File: config.mk
export PLATFORM = asap7
export DESIGN_NAME = dm_access_ctrl_flat
export DESIGN_NICKNAME = d
export VERILOG_FILES = /design/src/rtl/dm_pkg.sv /design/src/rtl/dm_access_ctrl_if.sv /design/src/rtl/dm_timeout_cnt.sv /design/src/rtl/dm_access_ctrl.sv /design/src/flat_wrapper.sv
export SDC_FILE = /design/constraint.sdc
export NUM_CORES = 1
export LEC_CHECK = 0
export ABC_CLOCK_PERIOD_IN_PS = 388
export BUFFER_PORTS_ARGS = -buffer_cell BUFx2_ASAP7_75t_R
export CORE_ASPECT_RATIO = 0.9
export CORE_MARGIN = 1.2
export CORE_UTILIZATION = 45
export CORNER = WC
export CTS_CLUSTER_DIAMETER = 15
export DETAILED_ROUTE_END_ITERATION = 6
export GPL_TIMING_DRIVEN = 1
export PLACE_DENSITY = 0.76
export SLEW_MARGIN = 10
export SYNTH_ARGS = -nofsm -noshare
export SYNTH_HDL_FRONTEND = slang
export SYNTH_HIERARCHICAL = 1
export SYNTH_MINIMUM_KEEP_SIZE = 0
export SYNTH_SLANG_ARGS = --single-unit
File: constraint.sdc
# times in ps, capacitances in fF
create_clock -name clk -period 388 [get_ports clk]
set_clock_uncertainty 10 [all_clocks]
set_input_delay 38.8 -clock clk [delete_from_list [all_inputs] [get_ports clk]]
set_output_delay 38.8 -clock clk [all_outputs]
set_load 3 [all_outputs]
File: src/rtl/dm_pkg.sv
// rtl/dm_pkg.sv - shared types and constants for the data-memory access controller
package dm_pkg;

  localparam int DM_ADD_W = 16;
  localparam int DM_DT_W  = 16;
  localparam int CNT_W    = 8;

  localparam logic [DM_ADD_W-1:0] DM_SIZE_DEF = 16'h4000;
  localparam int                  TIMEOUT_DEF = 16;

  typedef enum logic {
    IDLE = 1'b0,
    BUSY = 1'b1
  } dm_state_e;

endpackage

File: src/rtl/dm_access_ctrl_if.sv
// rtl/dm_access_ctrl_if.sv - sequencer, DAG, bus-connect and memory signals of the DM controller
interface dm_access_ctrl_if;
  import dm_pkg::*;

  logic                ps_dm_en;
  logic                ps_dm_wrt_en;
  logic                ps_dm_err_clr;
  logic [DM_ADD_W-1:0] dg_dm_add;
  logic [DM_DT_W-1:0]  bc_dt_out;
  logic                dm_ps_stall;
  logic                dm_ps_err;
  logic [DM_DT_W-1:0]  dm_bc_dt;
  logic                dm_bc_dt_vld;
  logic                dm_mem_req;
  logic                dm_mem_we;
  logic [DM_ADD_W-1:0] dm_mem_add;
  logic [DM_DT_W-1:0]  dm_mem_wdt;
  logic                mem_dm_ack;
  logic [DM_DT_W-1:0]  mem_dm_rdt;

  modport master (
    input  ps_dm_en, ps_dm_wrt_en, ps_dm_err_clr, dg_dm_add, bc_dt_out,
    input  mem_dm_ack, mem_dm_rdt,
    output dm_ps_stall, dm_ps_err, dm_bc_dt, dm_bc_dt_vld,
    output dm_mem_req, dm_mem_we, dm_mem_add, dm_mem_wdt
  );

  modport slave (
    output ps_dm_en, ps_dm_wrt_en, ps_dm_err_clr, dg_dm_add, bc_dt_out,
    output mem_dm_ack, mem_dm_rdt,
    input  dm_ps_stall, dm_ps_err, dm_bc_dt, dm_bc_dt_vld,
    input  dm_mem_req, dm_mem_we, dm_mem_add, dm_mem_wdt
  );

endinterface

File: src/rtl/dm_timeout_cnt.sv
// rtl/dm_timeout_cnt.sv - saturating 8-bit busy-cycle counter with terminal-count pulse
module dm_timeout_cnt
  import dm_pkg::*;
#(
  parameter int TIMEOUT = TIMEOUT_DEF
) (
  input  logic clk,
  input  logic rst_n,
  input  logic clr_i,
  input  logic en_i,
  output logic tc_o
);

  localparam logic [CNT_W-1:0] TC_VAL = CNT_W'(TIMEOUT - 1);

  logic [CNT_W-1:0] cnt_q, cnt_d;

  always_comb begin
    cnt_d = cnt_q;
    if (clr_i) begin
      cnt_d = '0;
    end else if (en_i && (cnt_q != '1)) begin
      cnt_d = cnt_q + CNT_W'(1);
    end
  end

  always_ff @(posedge clk or negedge rst_n) begin
    if (!rst_n) begin
      cnt_q <= '0;
    end else begin
      cnt_q <= cnt_d;
    end
  end

  // Pulses during the last permitted busy cycle so the abort lands on its closing edge.
  assign tc_o = en_i && (cnt_q == TC_VAL);

endmodule

File: src/rtl/dm_access_ctrl.sv
// rtl/dm_access_ctrl.sv - single-outstanding DM access FSM with range check, timeout and sticky error
module dm_access_ctrl
  import dm_pkg::*;
#(
  parameter logic [DM_ADD_W-1:0] DM_SIZE = DM_SIZE_DEF,
  parameter int                  TIMEOUT = TIMEOUT_DEF
) (
  input logic               clk,
  input logic               rst_n,
  dm_access_ctrl_if.master  bus
);

  dm_state_e           state_q, state_d;
  logic                we_q, we_d;
  logic [DM_ADD_W-1:0] add_q, add_d;
  logic [DM_DT_W-1:0]  wdt_q, wdt_d;
  logic [DM_DT_W-1:0]  dt_q, dt_d;
  logic                vld_q, vld_d;
  logic                err_q, err_d;
  logic                err_set;
  logic                cnt_clr;
  logic                cnt_tc;

  dm_timeout_cnt #(
    .TIMEOUT (TIMEOUT)
  ) u_timeout_cnt (
    .clk   (clk),
    .rst_n (rst_n),
    .clr_i (cnt_clr),
    .en_i  (state_q == BUSY),
    .tc_o  (cnt_tc)
  );

  always_comb begin
    state_d = state_q;
    we_d    = we_q;
    add_d   = add_q;
    wdt_d   = wdt_q;
    dt_d    = dt_q;
    vld_d   = 1'b0;
    err_set = 1'b0;
    cnt_clr = 1'b0;
    case (state_q)
      IDLE: begin
        cnt_clr = 1'b1;
        if (bus.ps_dm_en) begin
          if (bus.dg_dm_add < DM_SIZE) begin
            we_d    = bus.ps_dm_wrt_en;
            add_d   = bus.dg_dm_add;
            wdt_d   = bus.bc_dt_out;
            state_d = BUSY;
          end else begin
            err_set = 1'b1;
          end
        end
      end
      BUSY: begin
        // Requests arriving here are sequencer protocol violations and are dropped.
        // An ack coinciding with terminal count still completes the access.
        if (bus.mem_dm_ack) begin
          state_d = IDLE;
          if (!we_q) begin
            dt_d  = bus.mem_dm_rdt;
            vld_d = 1'b1;
          end
        end else if (cnt_tc) begin
          state_d = IDLE;
          err_set = 1'b1;
        end
      end
    endcase
    err_d = err_set || (err_q && !bus.ps_dm_err_clr);
  end

  always_ff @(posedge clk or negedge rst_n) begin
    if (!rst_n) begin
      state_q <= IDLE;
      we_q    <= 1'b0;
      add_q   <= '0;
      wdt_q   <= '0;
      dt_q    <= '0;
      vld_q   <= 1'b0;
      err_q   <= 1'b0;
    end else begin
      state_q <= state_d;
      we_q    <= we_d;
      add_q   <= add_d;
      wdt_q   <= wdt_d;
      dt_q    <= dt_d;
      vld_q   <= vld_d;
      err_q   <= err_d;
    end
  end

  assign bus.dm_ps_stall  = (state_q == BUSY);
  assign bus.dm_mem_req   = (state_q == BUSY);
  assign bus.dm_ps_err    = err_q;
  assign bus.dm_bc_dt     = dt_q;
  assign bus.dm_bc_dt_vld = vld_q;
  assign bus.dm_mem_we    = we_q;
  assign bus.dm_mem_add   = add_q;
  assign bus.dm_mem_wdt   = wdt_q;

endmodule

File: src/flat_wrapper.sv
// flat-port wrapper written by rule: the top's interface ports become plain ports
module dm_access_ctrl_flat import dm_pkg::*;
#(
  parameter logic [DM_ADD_W-1:0] DM_SIZE = DM_SIZE_DEF,
  parameter int                  TIMEOUT = TIMEOUT_DEF
)
  (clk, rst_n, bus_ps_dm_en, bus_ps_dm_wrt_en, bus_ps_dm_err_clr, bus_dg_dm_add, bus_bc_dt_out, bus_mem_dm_ack, bus_mem_dm_rdt, bus_dm_ps_stall, bus_dm_ps_err, bus_dm_bc_dt, bus_dm_bc_dt_vld, bus_dm_mem_req, bus_dm_mem_we, bus_dm_mem_add, bus_dm_mem_wdt);
  dm_access_ctrl_if bus_i ();
  input logic clk;
  input logic rst_n;
  input wire logic [$bits(bus_i.ps_dm_en)-1:0] bus_ps_dm_en;
  input wire logic [$bits(bus_i.ps_dm_wrt_en)-1:0] bus_ps_dm_wrt_en;
  input wire logic [$bits(bus_i.ps_dm_err_clr)-1:0] bus_ps_dm_err_clr;
  input wire logic [$bits(bus_i.dg_dm_add)-1:0] bus_dg_dm_add;
  input wire logic [$bits(bus_i.bc_dt_out)-1:0] bus_bc_dt_out;
  input wire logic [$bits(bus_i.mem_dm_ack)-1:0] bus_mem_dm_ack;
  input wire logic [$bits(bus_i.mem_dm_rdt)-1:0] bus_mem_dm_rdt;
  output wire logic [$bits(bus_i.dm_ps_stall)-1:0] bus_dm_ps_stall;
  output wire logic [$bits(bus_i.dm_ps_err)-1:0] bus_dm_ps_err;
  output wire logic [$bits(bus_i.dm_bc_dt)-1:0] bus_dm_bc_dt;
  output wire logic [$bits(bus_i.dm_bc_dt_vld)-1:0] bus_dm_bc_dt_vld;
  output wire logic [$bits(bus_i.dm_mem_req)-1:0] bus_dm_mem_req;
  output wire logic [$bits(bus_i.dm_mem_we)-1:0] bus_dm_mem_we;
  output wire logic [$bits(bus_i.dm_mem_add)-1:0] bus_dm_mem_add;
  output wire logic [$bits(bus_i.dm_mem_wdt)-1:0] bus_dm_mem_wdt;
  assign bus_i.ps_dm_en = bus_ps_dm_en;
  assign bus_i.ps_dm_wrt_en = bus_ps_dm_wrt_en;
  assign bus_i.ps_dm_err_clr = bus_ps_dm_err_clr;
  assign bus_i.dg_dm_add = bus_dg_dm_add;
  assign bus_i.bc_dt_out = bus_bc_dt_out;
  assign bus_i.mem_dm_ack = bus_mem_dm_ack;
  assign bus_i.mem_dm_rdt = bus_mem_dm_rdt;
  assign bus_dm_ps_stall = bus_i.dm_ps_stall;
  assign bus_dm_ps_err = bus_i.dm_ps_err;
  assign bus_dm_bc_dt = bus_i.dm_bc_dt;
  assign bus_dm_bc_dt_vld = bus_i.dm_bc_dt_vld;
  assign bus_dm_mem_req = bus_i.dm_mem_req;
  assign bus_dm_mem_we = bus_i.dm_mem_we;
  assign bus_dm_mem_add = bus_i.dm_mem_add;
  assign bus_dm_mem_wdt = bus_i.dm_mem_wdt;
  dm_access_ctrl #(.DM_SIZE(DM_SIZE), .TIMEOUT(TIMEOUT)) u_core (.clk(clk), .rst_n(rst_n), .bus(bus_i));
endmodule
File: asap7_excerpts/config.mk
# Some lines of asap7/config.mk
# A value set with ?= is a default, which the design's own settings replace.
export DONT_USE_CELLS          = *x1p*_ASAP7* *xp*_ASAP7*
export DONT_USE_CELLS          += SDF* ICG*
export PLACE_DENSITY ?= 0.60
export MIN_ROUTING_LAYER       ?= M2
export MIN_CLK_ROUTING_LAYER   ?= M4
export MAX_ROUTING_LAYER       ?= M7
File: asap7_excerpts/tech.lef
# Some lines of asap7/lef/asap7_tech_1x_201209.lef
LAYER M2
  TYPE ROUTING ;
  DIRECTION HORIZONTAL ;
  WIDTH 0.018 ;
  PITCH 0.045 0.036 ;
END M2
LAYER M3
  TYPE ROUTING ;
  DIRECTION VERTICAL ;
  PITCH 0.036 ;
  WIDTH 0.018 ;
END M3
LAYER M4
  TYPE ROUTING ;
  DIRECTION HORIZONTAL ;
  PITCH 0.048 ;
  WIDTH 0.024 ;
END M4
LAYER M5
  TYPE ROUTING ;
  DIRECTION VERTICAL ;
  PITCH 0.048 ;
  WIDTH 0.024 ;
END M5
LAYER M6
  TYPE ROUTING ;
  DIRECTION HORIZONTAL ;
  PITCH 0.064 ;
  WIDTH 0.032 ;
END M6
LAYER M7
  TYPE ROUTING ;
  DIRECTION VERTICAL ;
  PITCH 0.064 ;
  WIDTH 0.032 ;
  TYPE ROUTING ;
  DIRECTION VERTICAL ;
END M7
# Some lines of asap7/lef/asap7sc7p5t_28_R_1x_220121a.lef
SITE asap7sc7p5t
  CLASS CORE ;
  SIZE 0.054 BY 0.270 ;
END asap7sc7p5t
File: asap7_excerpts/setRC.tcl
# Some lines of asap7/setRC.tcl
# kohm/um and fF/um, for estimates until the routed wires are extracted.
set_layer_rc -layer M2 -resistance 4.62311E-02 -capacitance 1.84542E-01
set_layer_rc -layer M3 -resistance 3.63251E-02 -capacitance 1.53955E-01
set_layer_rc -layer M4 -resistance 2.03083E-02 -capacitance 1.89434E-01
set_layer_rc -layer M5 -resistance 1.93005E-02 -capacitance 1.71593E-01
set_layer_rc -layer M6 -resistance 1.18619E-02 -capacitance 1.76146E-01
set_layer_rc -layer M7 -resistance 1.25311E-02 -capacitance 1.47030E-01
set_wire_rc -signal -resistance 3.23151E-02 -capacitance 1.73323E-01
set_wire_rc -clock -resistance 5.13971E-02 -capacitance 1.44549E-01
File: asap7_excerpts/cells.lib
/* Parts of the Liberty data used for synthesis and timing (excerpt, values as in the source). It
   holds, for a selection of cell families, the type with the most total area after synthesis of run
   1. It also covers part of the worst setup path after layout of run 1. Delay tables are given for
   some arcs of that path, cut to the rows and columns near its slews and loads. Units and nominal
   conditions, the same in each file, are given once. Other cells, attributes and tables are
   omitted. */
/* asap7/lib/NLDM/asap7sc7p5t_AO_RVT_SS_nldm_211120.lib.gz */
library (asap7sc7p5t_AO_RVT_SS_nldm_211120) {
  delay_model : table_lookup;
  capacitive_load_unit (1,ff);
  leakage_power_unit : "1pW";
  time_unit : "1ps";
  voltage_unit : "1V";
  input_threshold_pct_fall : 50;
  input_threshold_pct_rise : 50;
  nom_temperature : 100;
  nom_voltage : 0.63;
  output_threshold_pct_fall : 50;
  output_threshold_pct_rise : 50;
  slew_lower_threshold_pct_fall : 10;
  slew_lower_threshold_pct_rise : 10;
  slew_upper_threshold_pct_fall : 90;
  slew_upper_threshold_pct_rise : 90;
  operating_conditions (PVT_0P63V_100C) {
    process : 1;
    temperature : 100;
    voltage : 0.63;
  }
  cell (AO21x1_ASAP7_75t_R) {
    area : 0.08748;
    leakage_power () {
      value : 1595.57;
    }
    pin (Y) {
      direction : output;
      function : "(A1 * A2) + (B)";
    }
    pin (A1) {
      direction : input;
      capacitance : 0.514506;
    }
    pin (A2) {
      direction : input;
      capacitance : 0.528252;
    }
    pin (B) {
      direction : input;
      capacitance : 0.529141;
    }
  }
}
/* asap7/lib/NLDM/asap7sc7p5t_INVBUF_RVT_SS_nldm_220122.lib.gz */
library (asap7sc7p5t_INVBUF_RVT_SS_nldm_211120) {
  lu_table_template (delay_template_7x7_x1) {
    variable_1 : input_net_transition;
    variable_2 : total_output_net_capacitance;
  }
  cell (BUFx2_ASAP7_75t_R) {
    area : 0.0729;
    pin (Y) {
      direction : output;
      function : "A";
      timing () {
        related_pin : "A";
        timing_sense : positive_unate;
        timing_type : combinational;
        cell_rise (delay_template_7x7_x1) {
          index_1 ("20, 40, 80");
          index_2 ("2.88, 5.76, 11.52");
          values ( \
            "35.1704, 44.8399, 63.53", \
            "41.9959, 51.6744, 70.2806", \
            "52.3365, 62.1418, 80.8792" \
          );
        }
      }
    }
    pin (A) {
      direction : input;
      capacitance : 0.5065;
    }
  }
  cell (INVx1_ASAP7_75t_R) {
    area : 0.04374;
    leakage_power () {
      value : 707.158;
    }
    pin (Y) {
      direction : output;
      function : "!A";
    }
    pin (A) {
      direction : input;
      capacitance : 0.578766;
    }
  }
}
/* asap7/lib/NLDM/asap7sc7p5t_OA_RVT_SS_nldm_211120.lib.gz */
library (asap7sc7p5t_OA_RVT_SS_nldm_211120) {
  lu_table_template (delay_template_7x7_x1) {
    variable_1 : input_net_transition;
    variable_2 : total_output_net_capacitance;
  }
  cell (OA21x2_ASAP7_75t_R) {
    area : 0.10206;
    pin (Y) {
      direction : output;
      function : "(A1 * B) + (A2 * B)";
      timing () {
        related_pin : "A2";
        timing_sense : positive_unate;
        timing_type : combinational;
        cell_rise (delay_template_7x7_x1) {
          index_1 ("40, 80");
          index_2 ("1.44, 2.88");
          values ( \
            "40.7443, 46.4653", \
            "50.5105, 56.3339" \
          );
        }
      }
    }
    pin (A1) {
      direction : input;
      capacitance : 0.513005;
    }
    pin (A2) {
      direction : input;
      capacitance : 0.542924;
    }
    pin (B) {
      direction : input;
      capacitance : 0.531608;
    }
  }
}
/* asap7/lib/NLDM/asap7sc7p5t_SEQ_RVT_SS_nldm_220123.lib */
library (asap7sc7p5t_SEQ_RVT_SS_nldm_220123) {
  lu_table_template (delay_template_7x7) {
    variable_1 : input_net_transition;
    variable_2 : total_output_net_capacitance;
  }
  cell (DFFASRHQNx1_ASAP7_75t_R) {
    area : 0.37908;
    leakage_power () {
      value : 4004.39;
    }
    pin (QN) {
      direction : output;
      function : "IQN";
      timing () {
        related_pin : "CLK";
        timing_sense : non_unate;
        timing_type : rising_edge;
        cell_fall (delay_template_7x7) {
          index_1 ("40, 80, 160");
          index_2 ("0.72, 1.44, 2.88");
          values ( \
            "92.7843, 102.134, 116.347", \
            "103.8, 113.186, 127.4", \
            "119.48, 128.851, 143.06" \
          );
        }
      }
    }
    pin (CLK) {
      direction : input;
      capacitance : 0.433982;
    }
    pin (D) {
      direction : input;
      capacitance : 0.527811;
    }
    pin (RESETN) {
      direction : input;
      capacitance : 0.704025;
    }
    pin (SETN) {
      direction : input;
      capacitance : 1.02641;
    }
    ff (IQN,IQNN) {
      clear : "!SETN";
      clocked_on : "CLK";
      next_state : "!D";
      preset : "!RESETN";
    }
  }
}
/* asap7/lib/NLDM/asap7sc7p5t_SIMPLE_RVT_SS_nldm_211120.lib.gz */
library (asap7sc7p5t_SIMPLE_RVT_SS_nldm_211120) {
  lu_table_template (delay_template_7x7_x1) {
    variable_1 : input_net_transition;
    variable_2 : total_output_net_capacitance;
  }
  cell (AND2x2_ASAP7_75t_R) {
    area : 0.08748;
    pin (Y) {
      direction : output;
      function : "(A * B)";
      timing () {
        related_pin : "A";
        timing_sense : positive_unate;
        timing_type : combinational;
        cell_fall (delay_template_7x7_x1) {
          index_1 ("20, 40");
          index_2 ("2.88, 5.76");
          values ( \
            "39.6551, 47.6741", \
            "47.0452, 55.0957" \
          );
        }
      }
    }
    pin (A) {
      direction : input;
      capacitance : 0.447496;
    }
    pin (B) {
      direction : input;
      capacitance : 0.490388;
    }
  }
  cell (AND3x1_ASAP7_75t_R) {
    area : 0.08748;
    leakage_power () {
      value : 1507.8;
    }
    pin (Y) {
      direction : output;
      function : "(A * B * C)";
    }
    pin (A) {
      direction : input;
      capacitance : 0.548668;
    }
    pin (B) {
      direction : input;
      capacitance : 0.511133;
    }
    pin (C) {
      direction : input;
      capacitance : 0.510343;
    }
  }
  cell (NAND2x2_ASAP7_75t_R) {
    area : 0.1458;
    pin (Y) {
      direction : output;
      function : "(!A) + (!B)";
      timing () {
        related_pin : "B";
        timing_sense : negative_unate;
        timing_type : combinational;
        cell_rise (delay_template_7x7_x1) {
          index_1 ("20, 40, 80");
          index_2 ("1.44, 2.88");
          values ( \
            "17.7064, 22.496", \
            "23.2688, 29.5775", \
            "31.0298, 39.5017" \
          );
        }
      }
    }
    pin (A) {
      direction : input;
      capacitance : 1.79122;
    }
    pin (B) {
      direction : input;
      capacitance : 1.91095;
    }
  }
}
; ---- Yosys cells after proc, flatten, opt, wreduce, memory -nomap -nowiden
; Cells that the tools add are included.
[totals]
ff_bits = 60
output_inout_bits = 53
wordCells = 37
[classes]
add_sub_neg = 1
n_lt_le_gt_ge = 1
n_eq_ne = 3
muxes = 15
bitwise_logic = 2
n_reduce_logical = 7
[op_table]
columns = cell, count
row1 = $lt 16x15->1 const B, 1
row2 = $mux 8, 2
row3 = $mux 1, 11
row4 = $add 8x1->8 const B, 1
row5 = $eq 8x4->1 const B, 1
row6 = $ne 8x8->1 const B, 1
row7 = $reduce_and 3->1, 2
row8 = $pmux 1 s2, 2
row9 = $logic_and 1x1->1, 3
row10 = $ne 2x2->1 const B, 1
row11 = $not 1->1, 2
row12 = $logic_not 1->1, 1
row13 = $logic_or 1x1->1, 1

; ---- Depth between registers and ports, before layout
; Gate-level depths: netlist of run 1.
[logic_depth]
ltp_word = 6
depth_mapped = 8
depth_no_buf = 5

; ---- Hierarchy
; Netlist of run 1, hierarchy kept.
[modules_own_cells]
columns = mod, instances, cells_per_inst, area_per_inst_um2, seq_area_each_um2
row1 = dm_access_ctrl, 1, 230, 33.549, 19.712
row2 = dm_timeout_cnt, 1, 46, 7.188, 3.033

; ---- Worst setup path before layout of run 1
; No wires, ideal clock.
[synth_timing]
path_type = register -> register
from = register u_core.state_q (netlist: u_core/bus.dm_mem_req)
to = register u_core.u_timeout_cnt.cnt_q[6]
setup_time_ps = 10.6
arrival_time_ps = 436.3
t_required_ps = 367.4
path_slack_ps = -68.8
path_stages_with_launch = 7
n_path_buf = 2
period_less_slack_ps = 456.8
cell_sequence = DFFASRHQNx1 -> INVx2 -> BUFx2 -> INVx1 -> OR5x1 -> OA211x2 -> BUFx6f
[synth_via]
elab_chain_cells = 2
[synth_lines]
columns = element, line
row1 = "start, declared", dm_access_ctrl.sv:13  ; dm_state_e state_q, state_d;
row2 = "start signal, assigned", dm_access_ctrl.sv:85  ; state_q <= state_d;
row3 = $logic_and 1x1->1, dm_timeout_cnt.sv:22  ; end else if (en_i && (cnt_q != '1)) begin
row4 = $ne 2x2->1 (no line), -
row5 = "end signal, assigned", dm_timeout_cnt.sv:31  ; cnt_q <= cnt_d;
row6 = "end, declared", dm_timeout_cnt.sv:16  ; logic [CNT_W-1:0] cnt_q, cnt_d;
; Parallel ways exist; a longest one is shown, timed or not.
; A chain may end at the register's enable or synchronous reset.

; ---- Final worst setup path of run 1
[layout_timing]
from = register u_core.state_q (netlist: u_core/bus.dm_mem_req)
to = register u_core.add_q[2] (netlist: u_core/bus.dm_mem_add[2])
[layout_via]
elab_chain_cells = 2
[layout_lines]
columns = element, line
row1 = $not 1->1 (no line), -
row2 = $reduce_and 3->1 (no line), -
row3 = "end signal, assigned", dm_access_ctrl.sv:79  ; add_q <= '0;
row4 = "end signal, assigned", dm_access_ctrl.sv:87  ; add_q <= add_d;
row5 = "end, declared", dm_access_ctrl.sv:15  ; logic [DM_ADD_W-1:0] add_q, add_d;
; Every way passes these cells.

; ---- The excerpt's cells in the synthesized netlist of run 1
[synth_cell_usage]
columns = lib_cell, count, area_um2
row1 = DFFASRHQNx1, 60, 22.745
row2 = AO21x1, 38, 3.324
row3 = INVx1, 61, 2.668
row4 = AND3x1, 30, 2.624
row5 = BUFx2, 14, 1.021
row6 = OA21x2, 5, 0.510
row7 = AND2x2, 3, 0.262
row8 = NAND2x2, 1, 0.146
row9 = other types (22), 64, 7.436
row10 = total, 276, 40.737

; ---- Worst setup path after layout of run 1, arc by arc
; With extracted wires. A load is pins plus wire; the timer also models wire resistance, so a delay can differ from the table's value at that load.
[layout_path_start]
path_type = register -> register
launch_clk_at_ps = 87.5
[layout_arcs]
columns = lib_cell, pins, edge_in_out, wire_delay_in_ps, input_transition_ps, output_load_fF, arc_delay_ps, t_out_ps
row1 = DFFASRHQNx1, CLK to QN, rise to fall, 0.0, 41.8, 1.86, 106.7, 194.3
row2 = BUFx2, A to Y, fall to fall, 0.1, 50.0, 2.81, 47.1, 241.5
row3 = AND2x2, A to Y, fall to fall, 0.2, 22.7, 3.33, 41.7, 283.4
row4 = NAND2x2, B to Y, fall to rise, 0.4, 25.2, 1.34, 18.8, 302.6
row5 = BUFx2, A to Y, rise to rise, 0.1, 36.8, 9.50, 61.6, 364.3
row6 = OA21x2, A2 to Y, rise to rise, 2.2, 76.9, 0.82, 47.2, 413.8
[layout_path_end]
arrival_time_ps = 413.9
t_required_ps = 438.8
path_slack_ps = 25.0

==> out/metrics.yaml, run 1 <==
pwr:
  ir_worst_vdd_v: 0.00285
  power_density_nw_per_um2: 7000
  power.total_uw: 412
  p_leak_nw: 562
floorplanning:
  placeableCoreArea_um2: 85.8
  dieArea_um2: 142
  die_h_um: 11.4
  num_io_pins: 107
  die_w_um: 12.4
  row_count: 32
  initial_core_util_pct: 47.5
route:
  dr.pass1.iters: 4
  drc: 0
  drtIter0Drc: 95
  drt-vias-per-instance: 5.90
  wl_per_cell_um: 1.65
  wirelength_um: 954
  vias: 3413
  ant_nets: 0
sta:
  drv_slew: 0
  slew_headroom_pct: 66.5
  post-route-min-period_ps: 363
  worst_slew_pin_slew_ps: 107
  finalCritPeriodShare_pct: 93.6
  setup_viol_count_final: 0
  max_clock_freq_mhz: 2750
  rsz0062_at_grt: "no"
  hold_viol: 0
min_path:
  hp-class: "input port to flip-flop"
  hold_end: "u_core/bus.dm_mem_add[7]$_DFFE_PN0P_"
  worstHoldStart: "bus_dg_dm_add[7]"
  hold-path-cell-count: 4
finish:
  final_util_pct: 68.5
  layout-drive-gt1-share_pct: 44.4
  fill_cells: 433
  diodes: 0
  nets: 564
  syn2layout_area_growth_pct: 44.3
place:
  hpwl_um: 673
  portBuffers: 106
  gp_congestion: 0.554
grt:
  grt_use_total_pct: 8.18
  grt_max_degree: 61
  grt_pass1_wl_mm: 1.53
  gr-usage-m4_pct: 2.98
  grt_overflow_total: 0
  use_m3_pct: 15.9
  grt_pass1_vias: 3369
  grt_util_m2_pct: 17.5
  grt-busiest-layer: "M2"
status:
  status: "completed"
cts:
  cts-root-buf: "BUFx2"
  cts_sinks: 60
  cts_buffer_depth: 2
  cts_tree: "done"
  cts.clk_slew.worst_paths_ps: 44
  clock_latency_ps: 89
  cts_buffers: 9
  htreeDepth: 3
critical_path:
  rr_worst_depth: 5
  r2r_start: "u_core/bus.dm_mem_req$_DFF_PN0_"
  reg2reg_setup_slack_ps: 25
  crit_fanout: 14
  critical_path_class: "flip-flop to flip-flop"
  cp.required_ps: 439
  end_kind: "flip-flop"
  worst_ep_arrival_time_ps: 414
  critPathLaunchType: "flip-flop"
  timing.rr.end: "u_core/bus.dm_mem_add[2]$_DFFE_PN0P_"
logic_synthesis:
  syn_area_um2: 40.7
  avgSynthCellArea_um2: 0.148
  synth.top_cell.area_share_pct: 55.8
  ys_seq_elements: 60
  synthTopCellsByCount: "INVx1, DFFASRHQNx1, AO21x1, AND3x1, AND4x1"
  ys.warnings.count: 34
  synth_top_cell_by_area: "DFFASRHQNx1"
  synthTopCellsByArea: "DFFASRHQNx1, AO21x1, INVx1, AND3x1, AND4x1"
  synth_cell_types: 30
  synth-simple-area-share_pct: 15.7
  ys.flop_type: "DFFASRHQNx1"
  synth-xor-area-share_pct: 0
  synth_comb_area_leader: "compound AO/OA/AOI/OAI gates"
  post-synth-top-count-cell: "INVx1"
  syn_inst: 276
  synth_compound_area_share_pct: 16.0
  async_flop_share_pct: 100
  yosysSeqAreaShare_pct: 55.8
  synthAdderAreaFrac_pct: 0
flow_run:
  drv_cap: 0
==> critical path, stage by stage, from the launching register on <==
cell and delay (ps):
DFFASRHQNx1 107, BUFx2 47, AND2x2 42, NAND2x2 19
BUFx2 62, OA21x2 47
==> area by class of cell <==
cell class | count | area (um^2) | area share, %
Clock buffer | 15 | 1.56 | 2.65
Sequential cell | 60 | 22.7 | 38.7
Tap cell | 64 | 1.87 | 3.17
Timing Repair Buffer | 186 | 14.1 | 24.0
Tie cell | 60 | 2.62 | 4.46
Inverter | 63 | 2.93 | 4.98
Multi-Input combinational cell | 130 | 12.9 | 22.0
==> kinds of logic after synthesis <==
group | after synthesis
and+or+nand+nor | 67
buffers and inverters | 84
DFF | 60
AOI/OAI and AO/OA | 63
other | 2
==> state kept, by name, summed over array words and instances (netlist names) <==
signal and count:
u_core/bus.dm_mem_add 16, u_core/bus.dm_ps_err 1, u_core/bus.dm_bc_dt_vld 1, u_core/bus.dm_mem_req 1
u_core/bus.dm_bc_dt 16, u_core/bus.dm_mem_wdt 16, u_core/bus.dm_mem_we 1, u_core/u_timeout_cnt/cnt_q 8
==> worst max path at each step <==
| stage | startpoint | to | cells past startpoint |
|---|---|---|---|
| 2_1_floorplan | u_core/u_timeout_cnt/cnt_q[0]$_DFFE_PN0P_ | u_core/u_timeout_cnt/cnt_q[6]$_DFFE_PN0P_ | 6 |
| 3_3_place_gp | u_core/u_timeout_cnt/cnt_q[3]$_DFFE_PN0P_ | u_core/bus.dm_ps_err$_DFF_PN0_ | 4 |
| 3_5_place_dp | u_core/u_timeout_cnt/cnt_q[3]$_DFFE_PN0P_ | u_core/bus.dm_ps_err$_DFF_PN0_ | 4 |
| 4_1_cts | u_core/bus.dm_mem_req$_DFF_PN0_ | u_core/bus.dm_mem_add[2]$_DFFE_PN0P_ | 5 |
| 5_1_grt | u_core/bus.dm_mem_req$_DFF_PN0_ | bus_dm_ps_stall | 3 |
| 6_report | u_core/bus.dm_mem_req$_DFF_PN0_ | u_core/bus.dm_mem_add[2]$_DFFE_PN0P_ | 5 |
==> routing by layer <==
metal	up-vias	routed length, um
M1	1308	-
M2	1793	327
M3	246	460
M4	66	103
M5	0	63
M6	0	0
M7	-	0
==> stage by stage <==
stage / hold slack, ps / setup WS, ps / instances / instance area, um^2 / TNS [ps]
global placement: 69.1 / 29.9 / 496 / 51.8 / 0
global route: 0.317 / 12.3 / 578 / 58.8 / 0
CTS: 1.87 / 12.4 / 565 / 57.3 / 0
finish: 5.82 / 25.0 / 578 / 58.8 / 0
floorplan: 0.552 / -0.458 / 334 / 43.4 / -0.458
detailed placement: 69.9 / 24.9 / 496 / 51.8 / 0
==> cell usage in the layout, fill, tap and decap left out, drive strengths merged, types with 2 or more instances in the layout <==
| master | n |
|---|---|
| AOI211 | 3 |
| TIEHI | 60 |
| NOR2 | 5 |
| AND2 | 3 |
| NOR3 | 2 |
| OR4 | 3 |
| OA21 | 5 |
| AO21 | 47 |
| BUF | 201 |
| OR3 | 2 |
| AND3 | 30 |
| AND4 | 17 |
| OA211 | 2 |
| NAND2 | 3 |
| DFFASRHQN | 60 |
| AOI221 | 3 |
| INV | 63 |
==> what timing repair did <==
action                                  in CTS  in global routing
hold buffers                                53                  9
endpoints found under the hold margin      109                 60
gates resized for setup                      1                  2
endpoints found under the setup margin       2                  5
setup buffers                                1                  2
pin swaps                                    0                  0
==> where the power goes <==
group,internal [mW],total [mW],switching (mW)
Sequential,0.151,0.160,0.00889
Clock,0.0523,0.0992,0.0469
Combinational,0.0672,0.152,0.0847
No activity file was read; power rests on OpenSTA's default activity.
==> inputs of run 2 (changes only) <==
--- a/config.mk
+++ b/config.mk
@@ -7,7 +7,6 @@
 export LEC_CHECK = 0
 export ABC_CLOCK_PERIOD_IN_PS = 388
 export BUFFER_PORTS_ARGS = -buffer_cell BUFx2_ASAP7_75t_R
-export CORE_ASPECT_RATIO = 0.9
 export CORE_MARGIN = 1.2
 export CORE_UTILIZATION = 45
 export CORNER = WC
==> run 2 against run 1 <==
  * Worst setup slack worse by 9.6 ps
  * Wire length is 4.3% higher
  * Register-to-register slack worse by 9.6 ps
  * Critical path depth is 1 lower
  * Maximum frequency is 2.6% lower
  * Design area is 0.67% higher
  * Final cell count is 2.4% higher
  * First-iteration DRC count is 26% lower
  * Core utilization is 0.26 points lower
  * Global-route usage is 0.39 points higher
  * Non-clock buffer count is 9 higher
==> out/metrics.yaml, run 2 (synthesized netlist as in run 1, its figures left out) <==
floorplanning:
  die_h_um: 11.9
  die_w_um: 11.9
  initial_core_util_pct: 47.0
  num_io_pins: 107
  row_count: 34
  dieArea_um2: 142
  placeableCoreArea_um2: 86.8
finish:
  layout-drive-gt1-share_pct: 45.2
  fill_cells: 435
  diodes: 0
  final_area_um2: 59.2
  layout.cells.non_filler: 592
  mostFrequentLayoutCell: "BUFx2"
  final_cell_mix: "BUFx2, INVx1, DFFASRHQNx1, TIEHIx1, AO21x1"
  syn2layout_area_growth_pct: 45.3
  nets: 573
  final_util_pct: 68.2
cts:
  cts.clk_slew.worst_paths_ps: 53
  cts_buffer_depth: 2
  cts_buffers: 9
  cts_sinks: 60
  cts_tree: "done"
  cts-root-buf: "BUFx2"
  clock_latency_ps: 93
  cts_setup_buffers: 0
  htreeDepth: 3
route:
  wirelength_um: 995
  drtIter0Drc: 70
  drc: 0
  ant_nets: 0
  wl_per_cell_um: 1.68
  vias: 3454
  drt-vias-per-instance: 5.83
  dr.pass1.iters: 4
critical_path:
  crit_family: "simple AND/OR/NAND/NOR gates"
  cp.required_ps: 439
  crit_fanout: 10
  worst_ep_arrival_time_ps: 424
  critPathSlowestCell: "OR4x1"
  crit_cells: 4
  end_kind: "flip-flop"
  critPathLaunchType: "flip-flop"
  reg2reg_setup_slack_ps: 15
  crit_start: "u_core/u_timeout_cnt/cnt_q[3]$_DFFE_PN0P_"
  r2r_start: "u_core/u_timeout_cnt/cnt_q[3]$_DFFE_PN0P_"
  crit_chain: "OR4x1 -> INVx1 -> AND3x1 -> AO222x2"
  timing.rr.end: "u_core/bus.dm_ps_err$_DFF_PN0_"
  worst-path-buf-inv: 1
  critical_path_class: "flip-flop to flip-flop"
  slowest_delay_ps: 106
  rr_worst_depth: 4
place:
  gp_congestion: 0.521
  hpwl_um: 669
  dp.cells: 499
  dpl-instance-area_um2: 52.0
  dp_slack_ps: 23.5
  portBuffers: 106
sta:
  slew_headroom_pct: 35.1
  worst_slew_pin_slew_ps: 208
  post-route-min-period_ps: 373
  hold_viol: 0
  max_clock_freq_mhz: 2680
  worst_slack_ps: 15.3
  drv_slew: 0
  whs_ps: 4.18
  tns_ps: 0
  rsz0062_at_grt: "no"
  setup_viol_count_final: 0
  finalCritPeriodShare_pct: 96.0
pwr:
  ir_worst_vdd_v: 0.00280
  power_density_nw_per_um2: 6980
  p_leak_nw: 560
  power.total_uw: 413
flow_run:
  drv_cap: 0
status:
  status: "completed"
grt:
  grt_pass1_vias: 3378
  grt_use_total_pct: 8.57
  grt_overflow_total: 0
  grt_max_degree: 33
  grt_pass1_wl_mm: 1.56
min_path:
  hp-class: "input port to asynchronous set/reset pin"
-- run 2: cell types whose count changed in the layout (fill, tap and decap cells not counted), sizes merged --
cell | before | now
BUF | 201 | 209
INV | 63 | 65
-- run 2: worst max path at each step --
stage	to	slack, ps
6_report	u_core/bus.dm_ps_err$_DFF_PN0_	15
2_1_floorplan	u_core/u_timeout_cnt/cnt_q[6]$_DFFE_PN0P_	-0.5
3_3_place_gp	u_core/bus.dm_ps_err$_DFF_PN0_	28
4_1_cts	bus_dm_ps_stall	11
5_1_grt	u_core/bus.dm_ps_err$_DFF_PN0_	6
3_5_place_dp	u_core/bus.dm_ps_err$_DFF_PN0_	24
-- run 2: power by group --
part / total [mW] / switching [mW] / internal [mW]
Clock: 0.100 / 0.0510 / 0.0492
Combinational: 0.153 / 0.0854 / 0.0669
Sequential: 0.160 / 0.00924 / 0.151
-- run 2: repair_timing --
item,CTS,global route
gates resized for setup,0,1
hold buffers,69,8
endpoints found under the setup margin,0,2
hold endpoints to repair,78,8
-- run 2: layer usage --
metal  global-route usage (%)  up-vias  routed length, um
M1                          -     1327                  -
M2                       18.2     1815                343
M3                       16.8      261                469
M4                       4.26       51                139
M5                       2.85        0                 43
M6                          0        0                  0
M7                          0        -                  0
-- run 2: layout make-up --
cell class                      count  area [um^2]  area share (%)
Multi-Input combinational cell    130         12.9            21.8
Tie cell                           60         2.62            4.43
Clock buffer                       14         1.41            2.39
Tap cell                           68         1.98            3.35
Sequential cell                    60         22.7            38.4
Inverter                           63         2.95            4.98
Timing Repair Buffer              195         14.4            24.3
Clock inverter                      2        0.160           0.271
-- run 2: worst min-delay path, stage by stage --
cell	delay [ps]
BUFx2	19
BUFx2	24
BUFx3	28
BUFx6f	47
==> inputs of run 3 (changes only) <==
--- a/config.mk
+++ b/config.mk
@@ -5,6 +5,7 @@
 export SDC_FILE = /design/constraint.sdc
 export NUM_CORES = 1
 export LEC_CHECK = 0
+export ABC_AREA = 1
 export ABC_CLOCK_PERIOD_IN_PS = 388
 export BUFFER_PORTS_ARGS = -buffer_cell BUFx2_ASAP7_75t_R
 export CORE_MARGIN = 1.2
@@ -13,7 +14,7 @@
 export CTS_CLUSTER_DIAMETER = 15
 export DETAILED_ROUTE_END_ITERATION = 6
 export GPL_TIMING_DRIVEN = 1
-export PLACE_DENSITY = 0.76
+export PLACE_DENSITY = 0.73
 export SLEW_MARGIN = 10
 export SYNTH_ARGS = -nofsm -noshare
 export SYNTH_HDL_FRONTEND = slang
==> run 3 against run 2 <==
  * Final cell count rose by 18%
  * Worst setup slack worse by 6.2 ps
  * Core utilization fell by 2.9 points
  * Combinational power increased by 38%
  * Synthesized cell count up 24%
  * Via count up 14%
  * Sequential share of layout area down 7.3 points
  * Non-clock buffer count is 30 higher
  * Largest power group is now combinational logic
  * Critical path depth grew 1
  * Total power is 20% higher
  * Wire length up 10%
  * Sequential power increased by 6%
==> out/metrics.yaml, run 3 <==
sta:
  worst_slack_ps: 9.11
  drv_slew: 0
  post-route-min-period_ps: 379
  rsz0062_at_grt: "no"
  worst_slew_pin_slew_ps: 243
  slew_headroom_pct: 24.1
  finalCritPeriodShare_pct: 97.7
  setup_viol_count_final: 0
  hold_viol: 0
  tns_ps: 0
  max_clock_freq_mhz: 2640
critical_path:
  crit_chain: "BUFx2 -> NAND2x2 -> BUFx5 -> OAI21x1 -> NAND2x2"
  crit_start: "u_core/bus.dm_mem_req$_DFF_PN0_"
  timing.rr.end: "u_core/bus.dm_mem_add[0]$_DFFE_PN0P_"
  slowest_delay_ps: 134
  worst-path-buf-inv: 2
  critPathCapture: "u_core/bus.dm_mem_add[0]$_DFFE_PN0P_"
  reg2reg_setup_slack_ps: 9
  crit_cells: 5
  critical_path_class: "flip-flop to flip-flop"
  rr_worst_depth: 5
  cp.required_ps: 437
  critPathLaunchType: "flip-flop"
  worst_ep_arrival_time_ps: 428
  crit_fanout: 21
  cpMostUsedCell: "NAND2x2"
  r2r_start: "u_core/bus.dm_mem_req$_DFF_PN0_"
  crit_family: "flip-flops"
  critPathSlowestCell: "DFFASRHQNx1"
  end_kind: "flip-flop"
floorplanning:
  die_w_um: 13.1
  die_h_um: 13.1
  num_io_pins: 107
  placeableCoreArea_um2: 112
  dieArea_um2: 172
  initial_core_util_pct: 46.3
  row_count: 39
finish:
  seqCellArea_um2: 22.7
  multiInputGateArea_um2: 23.1
  layout-drive-gt1-share_pct: 46.1
  fill_cells: 555
  final_cell_mix: "BUFx2, INVx1, OAI21x1, DFFASRHQNx1, TIEHIx1"
  syn2layout_area_growth_pct: 41.1
  nets: 671
  diodes: 0
  mostFrequentLayoutCell: "BUFx2"
logic_synthesis:
  avgSynthCellArea_um2: 0.152
  ys_seq_elements: 60
  syn_area_um2: 51.8
  synth.top_cell.area_share_pct: 43.9
  syn_inst: 342
  synthTopCellsByArea: "DFFASRHQNx1, OAI21x1, NAND3x1, NAND2x2, INVx1"
  synth_cell_types: 24
  async_flop_share_pct: 100
  ys.flop_type: "DFFASRHQNx1"
  ys.warnings.count: 34
  yosysSeqAreaShare_pct: 43.9
  post-synth-top-count-cell: "INVx1"
  synth_top_cell_by_area: "DFFASRHQNx1"
  synthTopCellsByCount: "INVx1, OAI21x1, DFFASRHQNx1, NAND3x1, NAND2x2"
cts:
  cts-root-buf: "BUFx4"
  cts_sinks: 60
  cts_setup_buffers: 0
  cts_buffers: 9
  clock_latency_ps: 88
  cts.repair.resized: 0
  cts_tree: "done"
  cts.hold.buffers_added: 92
  htreeDepth: 3
  cts_buffer_depth: 2
  cts.clk_slew.worst_paths_ps: 30
route:
  wl_per_cell_um: 1.57
  drtIter0Drc: 68
  ant_nets: 0
  vias: 3939
  dr.pass1.iters: 3
  wirelength_mm: 1.10
  drt-vias-per-instance: 5.63
  drc: 0
status:
  status: "completed"
min_path:
  worstHoldStart: "bus_ps_dm_err_clr"
  hp-class: "input port to flip-flop"
place:
  dp_slack_ps: 15.3
  gp_congestion: 0.528
  portBuffers: 106
  hpwl_um: 784
flow_run:
  drv_cap: 0
pwr:
  p_leak_nw: 669
  power_density_nw_per_um2: 6780
  ir_worst_vdd_v: 0.00343
grt:
  grt_pass1_vias: 3998
  grt_overflow_total: 0
  grt_pass1_wl_mm: 1.88
  grt_use_total_pct: 8.11
  grt_max_degree: 36
## run 3: cell count changes in the layout (fill, tap and decap cells not counted), moves of 6 or more
cell / change
BUFx2: +16
AO21x2: -9
NAND2x2: +29
AND3x1: -26
AOI21x1: +6
INVx1: +14
AND4x1: -16
OAI21x1: +74
BUFx4: +9
NAND3x1: +33
NAND2x1: +10
AO21x1: -38
## run 3: worst min path at each step
stage / slack (ps) / cells past startpoint / to
4_1_cts: 0.06 / 4 / u_core/bus.dm_mem_add[10]$_DFFE_PN0P_
3_3_place_gp: 60 / 3 / u_core/bus.dm_bc_dt[12]$_DFFE_PN0P_
3_5_place_dp: 61 / 3 / u_core/bus.dm_bc_dt[12]$_DFFE_PN0P_
2_1_floorplan: 0.6 / 0 / u_core/bus.dm_bc_dt[0]$_DFFE_PN0P_
6_report: 4 / 5 / u_core/bus.dm_ps_err$_DFF_PN0_
5_1_grt: 0.9 / 5 / u_core/bus.dm_ps_err$_DFF_PN0_
## run 3: report_power, final
part | internal, mW | total, mW | switching (mW)
clock | 0.0669 | 0.116 | 0.0492
combinational | 0.0826 | 0.211 | 0.128
sequential | 0.158 | 0.169 | 0.0105
total | 0.307 | 0.496 | 0.188
## run 3: logic make-up after synthesis
logic type / after synthesis / synth area share (%)
xor gates and xnor gates: 3 / 0.929
and+or+nand+nor: 95 / 24.6
other: 2 / 0.169
buffers and inverters: 97 / 11.3
DFF: 60 / 43.9
AOI/OAI and AO/OA: 85 / 19.0
## run 3: cell type report
| class | instances | area share (%) |
|---|---|---|
| clock buffer | 16 | 2.55 |
| inverter | 78 | 4.98 |
| multi-input combinational | 183 | 31.6 |
| sequential | 60 | 31.1 |
| tap | 78 | 3.11 |
| tie | 60 | 3.59 |
| timing repair buffer | 225 | 23.1 |
## run 3: stage by stage
stage / power, mW / std cells / util [%] / hold WS, ps / area (um^2)
3_3_place_gp: 0.367 / 586 / 57.2 / 60.0 / 64.1
2_1_floorplan: 0.317 / 400 / - / 0.552 / 54.8
6_report: 0.496 / 700 / 65.3 / 3.58 / 73.1
3_5_place_dp: 0.371 / 586 / 57.2 / 61.0 / 64.1
4_1_cts: 0.497 / 694 / 64.9 / 0.0647 / 72.7
5_1_grt: 0.515 / 700 / 65.3 / 0.924 / 73.1
## run 3: worst reg2reg max path: stages, from the launching register on
cell	delay [ps]
DFFASRHQNx1	134
BUFx2	54
NAND2x2	20
BUFx5	60
OAI21x1	46
NAND2x2	27
## run 3: routing by layer
metal	track usage [%]	wire length (um)	vias up	part of all wire, %
M2	17.4	411	2148	37
M5	2.94	52	0	4.7
M4	3.38	96	57	8.7
M6	0	0	0	0
M1	-	-	1545	-
M3	16.0	538	189	49
M7	0	0	-	0
